The PDK used here is ASAP7 with modified .lib files: the timing, capacitance and power values were changed, while the .lef, .gds and wire RC files are unchanged. All results below are for the modified .lib, and differ from what the original PDK gives.

[src/rtl/is_uart_sync_filt_pkg.sv]
// -----------------------------------------------------------------------------
// is_uart_pkg
//   Shared constants and helpers for the UART RX input conditioner.
//   GLITCH_CNT_W  width of each per-channel rejected-glitch counter
//   IDLE_LVL_DEF  default UART line idle level (mark = 1)
//   filt_cnt_w()  width of the per-channel filter counter for a given FILT_LEN
// -----------------------------------------------------------------------------
package is_uart_pkg;

   localparam int unsigned GLITCH_CNT_W = 8;
   localparam logic        IDLE_LVL_DEF = 1'b1;

   function automatic int unsigned filt_cnt_w(input int unsigned filt_len);
      return $clog2(filt_len + 1);
   endfunction

endpackage : is_uart_pkg

[src/rtl/is_uart_sync_filt_ch.sv]
// -----------------------------------------------------------------------------
// is_uart_sync_filt_ch
//   One UART RX input channel: SYNC_STAGES-deep metastability synchroniser,
//   consecutive-sample glitch filter and registered fall/rise edge pulses.
//   Optional feature macro: IS_UART_SYNC_GLITCH_CNT_EN (saturating counter of
//   rejected glitches with synchronous clear).
// Ports
//   clk_i         clock
//   rstn_i        asynchronous active-low reset
//   rxd_i         raw asynchronous RX line
//   rxd_o         synchronised, filtered RX line
//   fall_o        1-cycle pulse when rxd_o goes 1->0
//   rise_o        1-cycle pulse when rxd_o goes 0->1
//   glitch_clr_i  [macro only] clear the glitch counter (wins over increment)
//   glitch_cnt_o  [macro only] saturating rejected-glitch count
// -----------------------------------------------------------------------------
module is_uart_sync_filt_ch
   import is_uart_pkg::*;
#(
   parameter int unsigned SYNC_STAGES = 2,
   parameter int unsigned FILT_LEN    = 4,
   parameter logic        IDLE_LVL    = IDLE_LVL_DEF
) (
   input  logic                    clk_i,
   input  logic                    rstn_i,
   input  logic                    rxd_i,
   output logic                    rxd_o,
   output logic                    fall_o,
   output logic                    rise_o
`ifdef IS_UART_SYNC_GLITCH_CNT_EN
   ,
   input  logic                    glitch_clr_i,
   output logic [GLITCH_CNT_W-1:0] glitch_cnt_o
`endif
);

   localparam int unsigned      CNT_W    = filt_cnt_w(FILT_LEN);
   localparam logic [CNT_W-1:0] CNT_LAST = CNT_W'(FILT_LEN - 1);

   if (SYNC_STAGES < 2) begin : g_bad_sync_stages
      $error("is_uart_sync_filt_ch: SYNC_STAGES must be >= 2");
   end
   if (FILT_LEN < 1) begin : g_bad_filt_len
      $error("is_uart_sync_filt_ch: FILT_LEN must be >= 1");
   end

   logic [SYNC_STAGES-1:0] sync_q, sync_d;
   logic [CNT_W-1:0]       cnt_q, cnt_d;
   logic                   rxd_q, rxd_d;
   logic                   fall_q, fall_d;
   logic                   rise_q, rise_d;
   logic                   s;

   // Plain shift chain: no logic between stages.
   assign s = sync_q[SYNC_STAGES-1];

   always_comb begin
      sync_d = {sync_q[SYNC_STAGES-2:0], rxd_i};
      rxd_d  = rxd_q;
      cnt_d  = '0;
      fall_d = 1'b0;
      rise_d = 1'b0;
      if (s != rxd_q) begin
         if (cnt_q == CNT_LAST) begin
            // FILT_LEN consecutive differing samples: accept the new level and
            // flag the edge on the same clock that moves rxd_o.
            rxd_d  = s;
            fall_d = ~s;
            rise_d = s;
         end else begin
            cnt_d = cnt_q + 1'b1;
         end
      end
   end

   always_ff @(posedge clk_i or negedge rstn_i) begin
      if (!rstn_i) begin
         sync_q <= {SYNC_STAGES{IDLE_LVL}};
         cnt_q  <= '0;
         rxd_q  <= IDLE_LVL;
         fall_q <= 1'b0;
         rise_q <= 1'b0;
      end else begin
         sync_q <= sync_d;
         cnt_q  <= cnt_d;
         rxd_q  <= rxd_d;
         fall_q <= fall_d;
         rise_q <= rise_d;
      end
   end

   assign rxd_o  = rxd_q;
   assign fall_o = fall_q;
   assign rise_o = rise_q;

`ifdef IS_UART_SYNC_GLITCH_CNT_EN
   logic [GLITCH_CNT_W-1:0] glitch_q, glitch_d;
   logic                    glitch_rej;

   // A glitch is rejected when the line returns to rxd_o before the filter
   // counter has run out.
   assign glitch_rej = (s == rxd_q) && (cnt_q != '0);

   always_comb begin
      glitch_d = glitch_q;
      if (glitch_clr_i) begin
         glitch_d = '0;
      end else if (glitch_rej && (glitch_q != '1)) begin
         glitch_d = glitch_q + 1'b1;
      end
   end

   always_ff @(posedge clk_i or negedge rstn_i) begin
      if (!rstn_i) begin
         glitch_q <= '0;
      end else begin
         glitch_q <= glitch_d;
      end
   end

   assign glitch_cnt_o = glitch_q;
`endif

endmodule : is_uart_sync_filt_ch

[src/rtl/is_uart_sync_filt.sv]
// -----------------------------------------------------------------------------
// is_uart_sync_filt
//   Multi-channel UART RX input conditioner placed between the pads and the RX
//   FSMs. Each channel is synchronised, glitch-filtered and edge-detected
//   independently; fall_o marks a start-bit candidate.
//   SYNC_STAGES=2, FILT_LEN=1 reproduces the older 3-cycle plain synchroniser.
//   Optional feature macro: IS_UART_SYNC_GLITCH_CNT_EN.
// Ports
//   clk_i         clock
//   rstn_i        asynchronous active-low reset
//   uart_rxd_i    [N_CH] raw asynchronous RX lines
//   rxd_o         [N_CH] synchronised, filtered RX lines
//   fall_o        [N_CH] 1-cycle pulse on rxd_o 1->0
//   rise_o        [N_CH] 1-cycle pulse on rxd_o 0->1
//   glitch_clr_i  [macro only] clear all glitch counters
//   glitch_cnt_o  [macro only] [N_CH*8] per-channel counters, ch0 in [7:0]
// -----------------------------------------------------------------------------
module is_uart_sync_filt
   import is_uart_pkg::*;
#(
   parameter int unsigned N_CH        = 1,
   parameter int unsigned SYNC_STAGES = 2,
   parameter int unsigned FILT_LEN    = 4,
   parameter logic        IDLE_LVL    = IDLE_LVL_DEF
) (
   input  logic                         clk_i,
   input  logic                         rstn_i,
   input  logic [N_CH-1:0]              uart_rxd_i,
   output logic [N_CH-1:0]              rxd_o,
   output logic [N_CH-1:0]              fall_o,
   output logic [N_CH-1:0]              rise_o
`ifdef IS_UART_SYNC_GLITCH_CNT_EN
   ,
   input  logic                         glitch_clr_i,
   output logic [N_CH*GLITCH_CNT_W-1:0] glitch_cnt_o
`endif
);

   for (genvar i = 0; i < N_CH; i++) begin : g_ch
      is_uart_sync_filt_ch #(
         .SYNC_STAGES (SYNC_STAGES),
         .FILT_LEN    (FILT_LEN),
         .IDLE_LVL    (IDLE_LVL)
      ) u_ch (
         .clk_i        (clk_i),
         .rstn_i       (rstn_i),
         .rxd_i        (uart_rxd_i[i]),
         .rxd_o        (rxd_o[i]),
         .fall_o       (fall_o[i]),
         .rise_o       (rise_o[i])
`ifdef IS_UART_SYNC_GLITCH_CNT_EN
         ,
         .glitch_clr_i (glitch_clr_i),
         .glitch_cnt_o (glitch_cnt_o[i*GLITCH_CNT_W +: GLITCH_CNT_W])
`endif
      );
   end

endmodule : is_uart_sync_filt

[config.mk]
export PLATFORM = asap7
export DESIGN_NAME = is_uart_sync_filt
export DESIGN_NICKNAME = d
export VERILOG_FILES = /design/src/rtl/is_uart_sync_filt_pkg.sv /design/src/rtl/is_uart_sync_filt_ch.sv /design/src/rtl/is_uart_sync_filt.sv
export SDC_FILE = /design/constraint.sdc
export NUM_CORES = 1
export LEC_CHECK = 0
export ABC_AREA = 1
export BC_NLDM_LIB_FILES = /design/modified/asap7sc7p5t_AO_RVT_FF_nldm_211120.lib /design/modified/asap7sc7p5t_INVBUF_RVT_FF_nldm_220122.lib /design/modified/asap7sc7p5t_OA_RVT_FF_nldm_211120.lib /design/modified/asap7sc7p5t_SIMPLE_RVT_FF_nldm_211120.lib /design/modified/asap7sc7p5t_SEQ_RVT_FF_nldm_220123.lib
export BUFFER_PORTS_ARGS = -buffer_cell BUFx4_ASAP7_75t_R
export CELL_PAD_IN_SITES_DETAIL_PLACEMENT = 1
export CELL_PAD_IN_SITES_GLOBAL_PLACEMENT = 2
export CORE_AREA = 1 1 5.1 5.3
export CORNER = BC
export CTS_BUF_LIST = BUFx8_ASAP7_75t_R
export DETAILED_ROUTE_END_ITERATION = 6
export DIE_AREA = 0 0 6.1 6.3
export GPL_TIMING_DRIVEN = 0
export PLACE_DENSITY_LB_ADDON = 0.1
export SYNTH_ARGS = -nofsm -noshare
export SYNTH_HDL_FRONTEND = slang
export SYNTH_SLANG_ARGS = --single-unit
[constraint.sdc]
# times in ps, capacitances in fF
create_clock -name clk_i -period 190 [get_ports clk_i]
set_input_delay 47.5 -clock clk_i [delete_from_list [all_inputs] [get_ports clk_i]]
set_output_delay 47.5 -clock clk_i [all_outputs]
set_load 10 [all_outputs]
[asap7_excerpts/config.mk]
# Some lines of asap7/config.mk
# The design's config.mk overrides what is set with ?=.
export DONT_USE_CELLS          = *x1p*_ASAP7* *xp*_ASAP7*
export DONT_USE_CELLS          += SDF* ICG*
export PLACE_DENSITY ?= 0.60
export MIN_ROUTING_LAYER       ?= M2
export MIN_CLK_ROUTING_LAYER   ?= M4
export MAX_ROUTING_LAYER       ?= M7
[asap7_excerpts/tech.lef]
# Some lines of asap7/lef/asap7_tech_1x_201209.lef
LAYER M2
  TYPE ROUTING ;
  DIRECTION HORIZONTAL ;
  WIDTH 0.018 ;
  PITCH 0.045 0.036 ;
END M2
LAYER M3
  TYPE ROUTING ;
  DIRECTION VERTICAL ;
  PITCH 0.036 ;
  WIDTH 0.018 ;
END M3
LAYER M4
  TYPE ROUTING ;
  DIRECTION HORIZONTAL ;
  PITCH 0.048 ;
  WIDTH 0.024 ;
END M4
LAYER M5
  TYPE ROUTING ;
  DIRECTION VERTICAL ;
  PITCH 0.048 ;
  WIDTH 0.024 ;
END M5
LAYER M6
  TYPE ROUTING ;
  DIRECTION HORIZONTAL ;
  PITCH 0.064 ;
  WIDTH 0.032 ;
END M6
LAYER M7
  TYPE ROUTING ;
  DIRECTION VERTICAL ;
  PITCH 0.064 ;
  WIDTH 0.032 ;
  TYPE ROUTING ;
  DIRECTION VERTICAL ;
END M7
# Some lines of asap7/lef/asap7sc7p5t_28_R_1x_220121a.lef
SITE asap7sc7p5t
  CLASS CORE ;
  SIZE 0.054 BY 0.270 ;
END asap7sc7p5t
[asap7_excerpts/setRC.tcl]
# Some lines of asap7/setRC.tcl
# Resistance in kohm and capacitance in fF, per um of wire. Final timing uses extracted values instead.
set_layer_rc -layer M2 -resistance 4.62311E-02 -capacitance 1.84542E-01
set_layer_rc -layer M3 -resistance 3.63251E-02 -capacitance 1.53955E-01
set_layer_rc -layer M4 -resistance 2.03083E-02 -capacitance 1.89434E-01
set_layer_rc -layer M5 -resistance 1.93005E-02 -capacitance 1.71593E-01
set_layer_rc -layer M6 -resistance 1.18619E-02 -capacitance 1.76146E-01
set_layer_rc -layer M7 -resistance 1.25311E-02 -capacitance 1.47030E-01
set_wire_rc -signal -resistance 3.23151E-02 -capacitance 1.73323E-01
set_wire_rc -clock -resistance 5.13971E-02 -capacitance 1.44549E-01
[asap7_excerpts/modified/cells.lib]
/* modified .lib (not the original values) */
/* Excerpt of the modified library that the flow read. Cells: for some kinds of gate, the type with
   the most total area after synthesis of the first run. It also covers part of the worst setup path
   after synthesis of the first run. Some of that path's arcs have their delay table, with only the
   index points near the path's slews and loads. The other tables are samples, cut to their first
   index points. All files have the units and conditions of the first. Everything else is left out.
   */
/* /design/modified/asap7sc7p5t_AO_RVT_FF_nldm_211120.lib (modified) */
library (asap7sc7p5t_AO_RVT_FF_nldm_211120) {
  delay_model : table_lookup;
  capacitive_load_unit (1,ff);
  leakage_power_unit : "1pW";
  time_unit : "1ps";
  voltage_unit : "1V";
  nom_voltage : 0.77;
  lu_table_template (delay_template_7x7_x1) {
    variable_1 : input_net_transition;
    variable_2 : total_output_net_capacitance;
  }
  cell (AO31x2_ASAP7_75t_R) {
    area : 0.23328;
    leakage_power () {
      value : 143.15;
    }
    pin (Y) {
      direction : output;
      function : "(A1 * A2 * A3) + (B)";
      timing () {
        related_pin : "A1";
        timing_sense : positive_unate;
        timing_type : combinational;
        cell_rise (delay_template_7x7_x1) {
          index_1 ("5, 10");
          index_2 ("1.44, 2.88");
          values ( \
            "13.828, 16.1256", \
            "15.0853, 17.3832" \
          );
        }
      }
    }
    pin (A1) {
      direction : input;
      capacitance : 1.07585;
    }
    pin (A2) {
      direction : input;
      capacitance : 1.00717;
    }
    pin (A3) {
      direction : input;
      capacitance : 0.998412;
    }
    pin (B) {
      direction : input;
      capacitance : 0.866495;
    }
  }
}
/* /design/modified/asap7sc7p5t_INVBUF_RVT_FF_nldm_220122.lib (modified) */
library (asap7sc7p5t_INVBUF_RVT_FF_nldm_211120) {
  lu_table_template (delay_template_7x7_x1) {
    variable_1 : input_net_transition;
    variable_2 : total_output_net_capacitance;
  }
  cell (INVx1_ASAP7_75t_R) {
    area : 0.04374;
    leakage_power () {
      value : 40.1179;
    }
    pin (Y) {
      direction : output;
      function : "!A";
    }
    pin (A) {
      direction : input;
      capacitance : 0.820459;
    }
  }
  cell (INVx3_ASAP7_75t_R) {
    area : 0.0729;
    pin (Y) {
      direction : output;
      function : "!A";
      timing () {
        related_pin : "A";
        timing_sense : negative_unate;
        timing_type : combinational;
        cell_fall (delay_template_7x7_x1) {
          index_1 ("40, 80");
          index_2 ("11.52, 23.04");
          values ( \
            "21.9331, 32.5026", \
            "28.4288, 42.3378" \
          );
        }
      }
    }
    pin (A) {
      direction : input;
      capacitance : 2.35134;
    }
  }
}
/* /design/modified/asap7sc7p5t_SIMPLE_RVT_FF_nldm_211120.lib (modified) */
library (asap7sc7p5t_SIMPLE_RVT_FF_nldm_250407) {
  lu_table_template (delay_template_7x7) {
    variable_1 : input_net_transition;
    variable_2 : total_output_net_capacitance;
  }
  power_lut_template (power_template_7x7) {
    variable_1 : input_transition_time;
    variable_2 : total_output_net_capacitance;
  }
  cell (AND3x2_ASAP7_75t_R) {
    area : 0.10206;
    cell_leakage_power : 139.614;
    leakage_power () {
      value : 139.614;
    }
    pin (Y) {
      direction : output;
      function : "(A * B * C)";
      timing () {
        related_pin : "A";
        timing_sense : positive_unate;
        timing_type : combinational;
        cell_rise (delay_template_7x7) {
          index_1 ("5, 10, 20");
          index_2 ("1.44, 2.88");
          values ( \
            "20.5824, 23.6276", \
            "21.9273, 24.9727", \
            "24.8192, 27.847" \
          );
        }
      }
    }
    pin (A) {
      direction : input;
      capacitance : 0.641043;
    }
    pin (B) {
      direction : input;
      capacitance : 0.600088;
    }
    pin (C) {
      direction : input;
      capacitance : 0.632608;
    }
  }
  cell (NAND2x2_ASAP7_75t_R) {
    area : 0.1458;
    pin (Y) {
      direction : output;
      function : "(!A) + (!B)";
      timing () {
        related_pin : "A";
        timing_sense : negative_unate;
        timing_type : combinational;
        cell_rise (delay_template_7x7) {
          index_1 ("10, 20");
          index_2 ("1.44, 2.88");
          values ( \
            "9.62908, 11.7199", \
            "12.592, 15.0945" \
          );
        }
      }
    }
    pin (A) {
      direction : input;
      capacitance : 1.93116;
    }
    pin (B) {
      direction : input;
      capacitance : 2.04402;
    }
  }
  cell (NAND3x2_ASAP7_75t_R) {
    area : 0.2916;
    cell_leakage_power : 283.822;
    leakage_power () {
      value : 283.822;
    }
    pin (Y) {
      direction : output;
      function : "(!A) + (!B) + (!C)";
      timing () {
        related_pin : "A";
        timing_sense : negative_unate;
        timing_type : combinational;
        cell_fall (delay_template_7x7) {
          index_1 ("5, 10, 20");
          index_2 ("2.88, 5.76");
          values ( \
            "7.34366, 10.379", \
            "8.78693, 11.8391", \
            "10.6983, 14.5344" \
          );
        }
      }
      internal_power () {
        related_pin : "C";
        rise_power (power_template_7x7) {
          index_1 ("5, 10");
          index_2 ("1.44, 2.88, 5.76");
          values ( \
            "3.41403, 3.41897, 3.42325", \
            "3.36115, 3.37246, 3.37955" \
          );
        }
      }
    }
    pin (A) {
      direction : input;
      capacitance : 2.65981;
    }
    pin (B) {
      direction : input;
      capacitance : 2.59526;
    }
    pin (C) {
      direction : input;
      capacitance : 2.40792;
    }
  }
  cell (NOR2x2_ASAP7_75t_R) {
    area : 0.1458;
    cell_leakage_power : 110.098;
    leakage_power () {
      value : 110.098;
    }
    pin (Y) {
      direction : output;
      function : "(!A * !B)";
      timing () {
        related_pin : "B";
        timing_sense : negative_unate;
        timing_type : combinational;
        cell_rise (delay_template_7x7) {
          index_1 ("20, 40");
          index_2 ("1.44, 2.88");
          values ( \
            "9.07237, 11.7973", \
            "11.4095, 14.9419" \
          );
        }
      }
      internal_power () {
        related_pin : "B";
        rise_power (power_template_7x7) {
          index_1 ("5, 10");
          index_2 ("1.44, 2.88, 5.76");
          values ( \
            "1.8941, 1.93612, 1.96824", \
            "1.84704, 1.88727, 1.92762" \
          );
        }
      }
    }
    pin (A) {
      direction : input;
      capacitance : 1.81315;
    }
    pin (B) {
      direction : input;
      capacitance : 1.91486;
    }
  }
  cell (TIEHIx1_ASAP7_75t_R) {
    area : 0.04374;
    cell_leakage_power : 1.06376;
    leakage_power () {
      value : 1.06376;
    }
    pin (H) {
      direction : output;
      function : "1";
    }
  }
  cell (XOR2x1_ASAP7_75t_R) {
    area : 0.17496;
    cell_leakage_power : 174.232;
    leakage_power () {
      value : 174.232;
    }
    pin (Y) {
      direction : output;
      function : "(A * !B) + (!A * B)";
      timing () {
        related_pin : "A";
        timing_sense : non_unate;
        timing_type : combinational;
        cell_rise (delay_template_7x7) {
          index_1 ("5, 10");
          index_2 ("0.72, 1.44");
          values ( \
            "7.51898, 9.34387", \
            "8.56629, 10.3995" \
          );
        }
      }
    }
    pin (A) {
      direction : input;
      capacitance : 1.68345;
    }
    pin (B) {
      direction : input;
      capacitance : 1.67995;
    }
  }
}
/* /design/modified/asap7sc7p5t_SEQ_RVT_FF_nldm_220123.lib (modified) */
library (asap7sc7p5t_SEQ_RVT_FF_nldm_220123) {
  lu_table_template (delay_template_7x7) {
    variable_1 : input_net_transition;
    variable_2 : total_output_net_capacitance;
  }
  power_lut_template (passive_power_template_7x1) {
    variable_1 : input_transition_time;
  }
  cell (DFFASRHQNx1_ASAP7_75t_R) {
    area : 0.37908;
    leakage_power () {
      value : 171.604;
    }
    pin (QN) {
      direction : output;
      function : "IQN";
      timing () {
        related_pin : "CLK";
        timing_sense : non_unate;
        timing_type : rising_edge;
        cell_rise (delay_template_7x7) {
          index_1 ("5, 10");
          index_2 ("1.44, 2.88, 5.76");
          values ( \
            "55.0471, 62.9753, 76.1374", \
            "57.1214, 65.0534, 78.2128" \
          );
        }
      }
    }
    pin (CLK) {
      direction : input;
      capacitance : 0.598751;
      internal_power () {
        when : "(!D * !RESETN * !SETN * !QN)";
        rise_power (passive_power_template_7x1) {
          index_1 ("5, 10, 20");
          values ( \
            "0.384675, 0.379109, 0.373718" \
          );
        }
      }
    }
    pin (D) {
      direction : input;
      capacitance : 0.741881;
    }
    pin (RESETN) {
      direction : input;
      capacitance : 0.955462;
    }
    pin (SETN) {
      direction : input;
      capacitance : 1.38571;
    }
    ff (IQN,IQNN) {
      clear : "!SETN";
      clocked_on : "CLK";
      next_state : "!D";
      preset : "!RESETN";
    }
  }
}
# results with the modified .lib
# Use of the excerpt's cells after synthesis of the first run
[synth_cell_usage]
columns = ["cell", "count", "area_um2"]
rows = [
  ["DFFASRHQNx1", 8, 3.033],
  ["NAND3x2", 1, 0.292],
  ["NOR2x2", 2, 0.292],
  ["AO31x2", 1, 0.233],
  ["AND3x2", 2, 0.204],
  ["INVx1", 4, 0.175],
  ["XOR2x1", 1, 0.175],
  ["NAND2x2", 1, 0.146],
  ["INVx3", 1, 0.073],
  ["TIEHIx1", 1, 0.044],
  ["other types (4)", 5, 0.394],
  ["all cells", 27, 5.059],
]

# Slew, load and delay along the worst setup path after synthesis of the first run
# OpenSTA, ideal clock, no wires.
[synth_launch]
path_kind = "flip-flop to flip-flop"
launch_clk_at_ps = 0.0
[synth_path_arcs]
columns = ["cell", "pins", "edge_in_out", "input_transition_ps", "load_cap_fF", "arc_delay_ps"]
rows = [
  ["DFFASRHQNx1", "CLK -> QN", "rise -> rise", 0.0, 4.90, 70.1],
  ["INVx3", "A -> Y", "rise -> fall", 52.9, 12.50, 25.0],
  ["NOR2x2", "B -> Y", "fall -> rise", 32.0, 2.65, 13.2],
  ["NAND3x2", "A -> Y", "rise -> fall", 17.3, 3.46, 10.9],
  ["NAND2x2", "A -> Y", "fall -> rise", 19.8, 0.74, 11.3],
]
[synth_path_end]
arrival_time_ps = 130.6
t_required_ps = 169.5
path_slack_ps = 39.0

# results with the modified .lib
==> impl_metrics.csv, run 1 <==
group,metric,value,unit
outcome,status,"completed",
clocking,root_buffer,"BUFx8",
clocking,htree_levels,1,
timing,worst_pin_slew,59.1,ps
timing,tns,0,ps
routing,drtAntennaViolNets,0,
grt,grt_overflow,0,
floorplan,start_util,30.8,%
routing,drc,0,
critical_path,slowest_stage,"DFFASRHQNx1",
finish,drive_above_1_share,46.5,%
synth,synth_common_cells,"DFFASRHQNx1 (8), INVx1 (4), AND3x2 (2), INVx2 (2), NOR2x2 (2)",
place,dp_cells,69,
critical_path,worstPathRequired,143,ps
synth,synthFlopType,"DFFASRHQNx1",
clocking,cts.path.max_buffers,2,
timing,max_freq,5400,MHz
floorplan,core_area,16.4,sq um
clocking,cts_sinks,8,
timing,min_period,185,ps
floorplan,die_height,6.30,microns
synth,syn_inst,27,
synth,synth-xor-area-share,3.46,%
finish,n_antenna_cell,0,
synth,ys_ff_latch,8,
synth,ys_top_cells_by_area,"DFFASRHQNx1 (60%), NAND3x2 (5.8%), NOR2x2 (5.8%)",
finish,utilization,45.0,%
clocking,insertion_delay,33,ps
synth,synth_comb_area_leader,"simple AND/OR/NAND/NOR gates",
power,power_leakage,3.50,nW
synth,yosysTopAreaCellShare,59.9,%
routing,drtIter0Drc,0,
critical_path,end_kind,"output pin",
finish,nets,48,
grt,grt_use_m4,1.95,%
place,gp_congestion,0.461,
clocking,cts_tree,"done",
timing,period_share,97.4,%
grt,track_usage,2.97,%
grt,grt_pass1_vias,305,
timing,hold_violations,0,
grt,grt_first_pass_wirelength,127,microns
routing,firstDrtPassIters,1,
synth,synth_compound_area_share,4.61,%
critical_path,worstPathCellList,"INVx3, BUFx4f",
synth,synth-seq-area-share,59.9,%
synth,synthArstFlopShare,100,%
synth,synth_top_area_cell,"DFFASRHQNx1",
floorplan,die_area,38.4,sq um
finish,syn2layout_area_growth,45.8,%
synth,synth.distinct_cells,14,
routing,viasPerCell,3.62,
grt,grt_max_degree,9,
power,powerDensity,38800,mW/mm^2
synth,synth_fa_ha_area_share,0,%
critical_path,arrival,138,ps
critical_path,worstSetupPathType,"register to output pin",
routing,routedWlPerCell,0.945,microns
timing,layout_setup_ws,4.98,ps
routing,num_vias,264,
finish,final_cell_count_no_fill,73,
synth,synth_most_common_cell,"DFFASRHQNx1",
timing,slew_headroom,81.5,%
clocking,cts_inserted_buffers,3,
critical_path,startpoint_type,"register",
floorplan,rows,15,
floorplan,die_x,6.10,microns
synth,yosys_warnings,1,
synth,syn_avg_cell_area,0.187,sq um
timing,rsz0062_at_grt,"no",
power,peakVddDrop,7.17,mV
place,hpwl,55.5,microns
place,port_buffers,5,
grt,grt_use_m2,4.47,%
grt,grt_util_m3,5.45,%
grt,top_usage_layer,"M3",
timing,finClkSkew,0.663,ps
floorplan,io_pins,6,
timing,drv_slew,0,
synth,synth-simple-area-share,23.9,%
min_path,hold_path.class,"primary input to async pin",
timing,setup_viol,0,
synth,syn-cell-area,5.06,sq um
routing,drt-total-wl,69,microns
finish,post-route-cell-area,7.38,sq um
place,postPlaceCellArea,6.75,sq um
critical_path,crit_path_max_fanout,3,
clocking,clkTransAtPathRegs,8,ps
place,dpl_worst_slack,24.4,ps
critical_path,slowest_delay,67,ps
flow_run,max_cap_violations,0,
==> sequential cells by signal, indices dropped and copies added (netlist names) <==
register and flops:
g_ch.u_ch.cnt_q 3, g_ch.u_ch.sync_q 2, g_ch.u_ch.rxd_o 1, g_ch.u_ch.rise_o 1, g_ch.u_ch.fall_o 1
==> layout make-up <==
| cell class | instances | area [sq um] |
|---|---|---|
| well taps | 30 | 0.875 |
| repair buffers | 6 | 0.612 |
| multi-input cells | 11 | 1.62 |
| inverters | 7 | 0.365 |
| clock buffers | 3 | 0.525 |
| flip-flops and latches | 8 | 3.03 |
| tie cells | 8 | 0.350 |
| fillers | 102 | 9.03 |
==> worst max-delay path, delay by kind of cell (launching register included) <==
family,cells,cell delay [ps]
DFF,1,67
buffers and inverters,2,36
==> kinds of logic after synthesis <==
| logic type | count (synthesis) |
|---|---|
| and+or+nand+nor | 9 |
| DFF | 8 |
| buffers and inverters | 7 |
| AOI/OAI and AO/OA | 1 |
| xor gates and xnor gates | 1 |
| other | 1 |
==> through the flow <==
step                      power [mW]  hold slack, ps
after floorplan                0.167            12.4
after global placement         0.182            43.3
after detailed placement       0.184            44.2
after CTS                      0.288            9.18
after global routing           0.295            8.19
final                          0.286            8.99
==> where the power goes <==
part	internal [mW]	total [mW]	switching [mW]
logic	0.0453	0.0976	0.0523
registers	0.0763	0.0908	0.0145
clock network	0.0719	0.0979	0.0261
total	0.193	0.286	0.0929
==> path summary, 6_finish.rpt <==
path,startpoint,end,slack [ps],cells after the start
max in group asynchronous,rstn_i,g_ch[0].u_ch.sync_q[1]$_DFF_PN1_,157,1
max reg2reg,g_ch[0].u_ch.rxd_o$_DFFE_PN1P_,g_ch[0].u_ch.cnt_q[1]$_DFF_PN0_,40,3
min in group clk_i,uart_rxd_i,g_ch[0].u_ch.sync_q[0]$_DFF_PN1_,16,1
min,rstn_i,g_ch[0].u_ch.rise_o$_DFF_PN0_,9,1
min reg2reg,g_ch[0].u_ch.sync_q[0]$_DFF_PN1_,g_ch[0].u_ch.sync_q[1]$_DFF_PN1_,44,1
max,g_ch[0].u_ch.rxd_o$_DFFE_PN1P_,rxd_o,5,2
==> cells in the final DEF, fill, tap and decap left out, types with 2 or more instances in the layout <==
cell type | netlist | final
DFFASRHQNx1 | 8 | 8
TIEHIx1 | 1 | 8
INVx1 | 4 | 4
BUFx4 | 0 | 4
BUFx8 | 0 | 3
NOR2x2 | 2 | 2
INVx2 | 2 | 2
AND3x2 | 2 | 2
==> metal layers <==
layer / routed length (microns) / up-vias
M7: 0 / -
M6: 0 / 0
M5: 4 / 0
M4: 7 / 7
M3: 36 / 9
M2: 20 / 147
M1: - / 101
==> what timing repair did <==
item	CTS	global route
setup endpoints to repair	1	0
hold endpoints to repair	0	0
setup buffers	1	0
gates resized for setup	1	0
hold buffers	0	0
(Power assumes the default switching activity.)
==> inputs of run 2 (changes only) <==
==> constraint.sdc (replaced) <==
# times in ps, capacitances in fF
create_clock -name clk_i -period 190 [get_ports clk_i]
set_input_delay 0 -clock clk_i [delete_from_list [all_inputs] [get_ports clk_i]]
set_output_delay 0 -clock clk_i [all_outputs]
set_load 10 [all_outputs]
# results with the modified .lib
==> run 2 against run 1 <==
Net effect: non-clock buffer count increased by 5; power down 1.2%; sequential share of layout area fell by 1.8 points; largest cell class unchanged; global-route usage up 0.15 points; register-to-register slack better by 6 ps; first-iteration DRC count did not move; via count up 8.7%; sequential power rose by 2.8%; highest routed layer unchanged; clock power barely moved; utilization grew 2.0 points; hold slack lost 7.1 ps.
==> impl_metrics.csv, run 2 (synthesized netlist as in run 1, its figures left out) <==
group,metric,value,unit
outcome,status,"completed",
timing,period_share,80.7,%
min_path,hold_path.class,"primary input to async pin",
routing,drc,0,
routing,drt-total-wl,71,microns
timing,slew_headroom,81.5,%
power,peakVddDrop,6.93,mV
timing,finClkSkew,0.689,ps
floorplan,rows,15,
routing,drtIter0Drc,0,
routing,routed-wl-m4,7,microns
routing,top_layer,"M5",
timing,drv_slew,0,
finish,nets,53,
critical_path,worstSetupPathType,"register to output pin",
power,powerDensity,36700,mW/mm^2
timing,worst_pin_slew,59.1,ps
clocking,insertion_delay,33,ps
grt,grt_first_pass_wirelength,136,microns
critical_path,end_kind,"output pin",
finish,syn2layout_area_growth,52.5,%
floorplan,core_area,16.4,sq um
finish,fillers,106,
floorplan,start_util,30.8,%
routing,route.layer.m2.wl,20,microns
clocking,htree_levels,1,
routing,firstDrtPassIters,1,
finish,final_cell_mix,"DFFASRHQNx1 (8), TIEHIx1 (8), BUFx2 (6)",
critical_path,worstPathCellList,"INVx3, BUFx4",
power,clkPwrFrac,34.6,%
timing,min_period,153,ps
grt,grt_overflow,0,
timing,setup_viol,0,
place,hpwl,55.5,microns
timing,rsz0062_at_grt,"no",
power,p_total,0.283,mW
grt,grt_pass1_vias,336,
clocking,cts.path.max_buffers,2,
clocking,cts_sinks,8,
routing,viasPerCell,3.68,
floorplan,io_pins,6,
critical_path,slowest_delay,75,ps
place,port_buffers,5,
timing,max_freq,6520,MHz
power,switchingPower,0.0916,mW
clocking,clkTransAtPathRegs,8,ps
flow_run,max_cap_violations,0,
clocking,cts_tree,"done",
finish,top_register,"g_ch.u_ch.cnt_q",
grt,track_usage,3.12,%
routing,num_vias,287,
critical_path,startpoint_type,"register",
floorplan,die_area,38.4,sq um
grt,grt_max_degree,9,
power,switching_share,32.4,%
critical_path,arrival,153,ps
clocking,cts_resized,0,
finish,regArea,3.03,sq um
routing,routedWlPerCell,0.910,microns
critical_path,slowest_stage,"DFFASRHQNx1",
finish,multiInputGateArea,1.62,sq um
place,gp_congestion,0.461,
routing,dr_wl_m3,39,microns
finish,largest_registers,"g_ch.u_ch.cnt_q x3, g_ch.u_ch.sync_q x2",
power,combPwrFrac,32.4,%
floorplan,die_height,6.30,microns
power,power_leakage,3.65,nW
finish,largest_reg_flops,3,
finish,drive_above_1_share,52.1,%
timing,tns,0,ps
floorplan,die_x,6.10,microns
power,seqPwrFrac,33.0,%
finish,n_antenna_cell,0,
routing,drtAntennaViolNets,0,
critical_path,worstPathRequired,190,ps
timing,hold_violations,0,
critical_path,crit_path_max_fanout,3,
power,internal_power,0.191,mW
clocking,root_buffer,"BUFx8",
clocking,cts_inserted_buffers,3,
[run 2: changes by cell type in the layout (fill, tap and decap cells not counted), sizes merged]
cell / previous run / this run
BUF: 9 / 14
[run 2: routing by layer]
| metal | GRT usage (%) | vias up |
|---|---|---|
| M2 | 4.47 | 159 |
| M3 | 6.10 | 10 |
| M7 | 0 | - |
| M5 | 2.94 | 0 |
| M1 | - | 111 |
| M6 | 0 | 0 |
| M4 | 1.95 | 7 |
[run 2: final cells by class]
class	instances	share of cell area, %
Inverter	7	4.73
Sequential cell	8	39.3
Clock buffer	3	6.81
Tie cell	8	4.54
Multi-Input combinational cell	11	21.0
Timing Repair Buffer	11	12.3
Tap cell	30	11.3
[run 2: per-stage QoR]
| step | util [%] | hold WS (ps) | std cells | area [sq um] | setup WS, ps |
|---|---|---|---|---|---|
| floorplan | - | -35.1 | 34 | 5.37 | 39.0 |
| global placement | 41.2 | 1.43 | 69 | 6.75 | 48.9 |
| detailed placement | 41.2 | 1.89 | 69 | 6.75 | 47.4 |
| CTS | 47.0 | 1.75 | 78 | 7.71 | 35.9 |
| global route | 47.0 | 2.62 | 78 | 7.71 | 33.3 |
| finish | 47.0 | 1.93 | 78 | 7.71 | 36.7 |
[run 2: repair_timing]
item | CTS | global route
endpoints found under the setup margin | 0 | 0
hold buffers | 6 | 0
setup buffers | 0 | 0
hold endpoints to repair | 9 | 0
[run 2: power by group through the flow]
stage	combinational [mW]	clock [mW]	sequential, mW
2_1_floorplan	0.0735	0	0.0931
3_3_place_gp	0.0878	0	0.0941
3_5_place_dp	0.0890	0	0.0946
4_1_cts	0.0920	0.0989	0.0936
5_1_grt	0.0947	0.102	0.0944
6_report	0.0915	0.0979	0.0933
[run 2: path summary, 6_finish.rpt]
kind	end	cells past startpoint	slack, ps	from
min	g_ch[0].u_ch.rise_o$_DFF_PN0_	4	2	rstn_i
max reg2reg	g_ch[0].u_ch.cnt_q[1]$_DFF_PN0_	2	46	g_ch[0].u_ch.sync_q[1]$_DFF_PN1_
max	rxd_o	2	37	g_ch[0].u_ch.rxd_o$_DFFE_PN1P_
max in group asynchronous	g_ch[0].u_ch.sync_q[1]$_DFF_PN1_	4	157	rstn_i
min in group clk_i	g_ch[0].u_ch.sync_q[0]$_DFF_PN1_	4	6	uart_rxd_i
min reg2reg	g_ch[0].u_ch.sync_q[1]$_DFF_PN1_	1	44	g_ch[0].u_ch.sync_q[0]$_DFF_PN1_
[run 2: worst max-delay path, delay by kind of cell, from the launching register on]
kind,cells,cell delay (ps)
flops,1,75
buf+inv,2,44
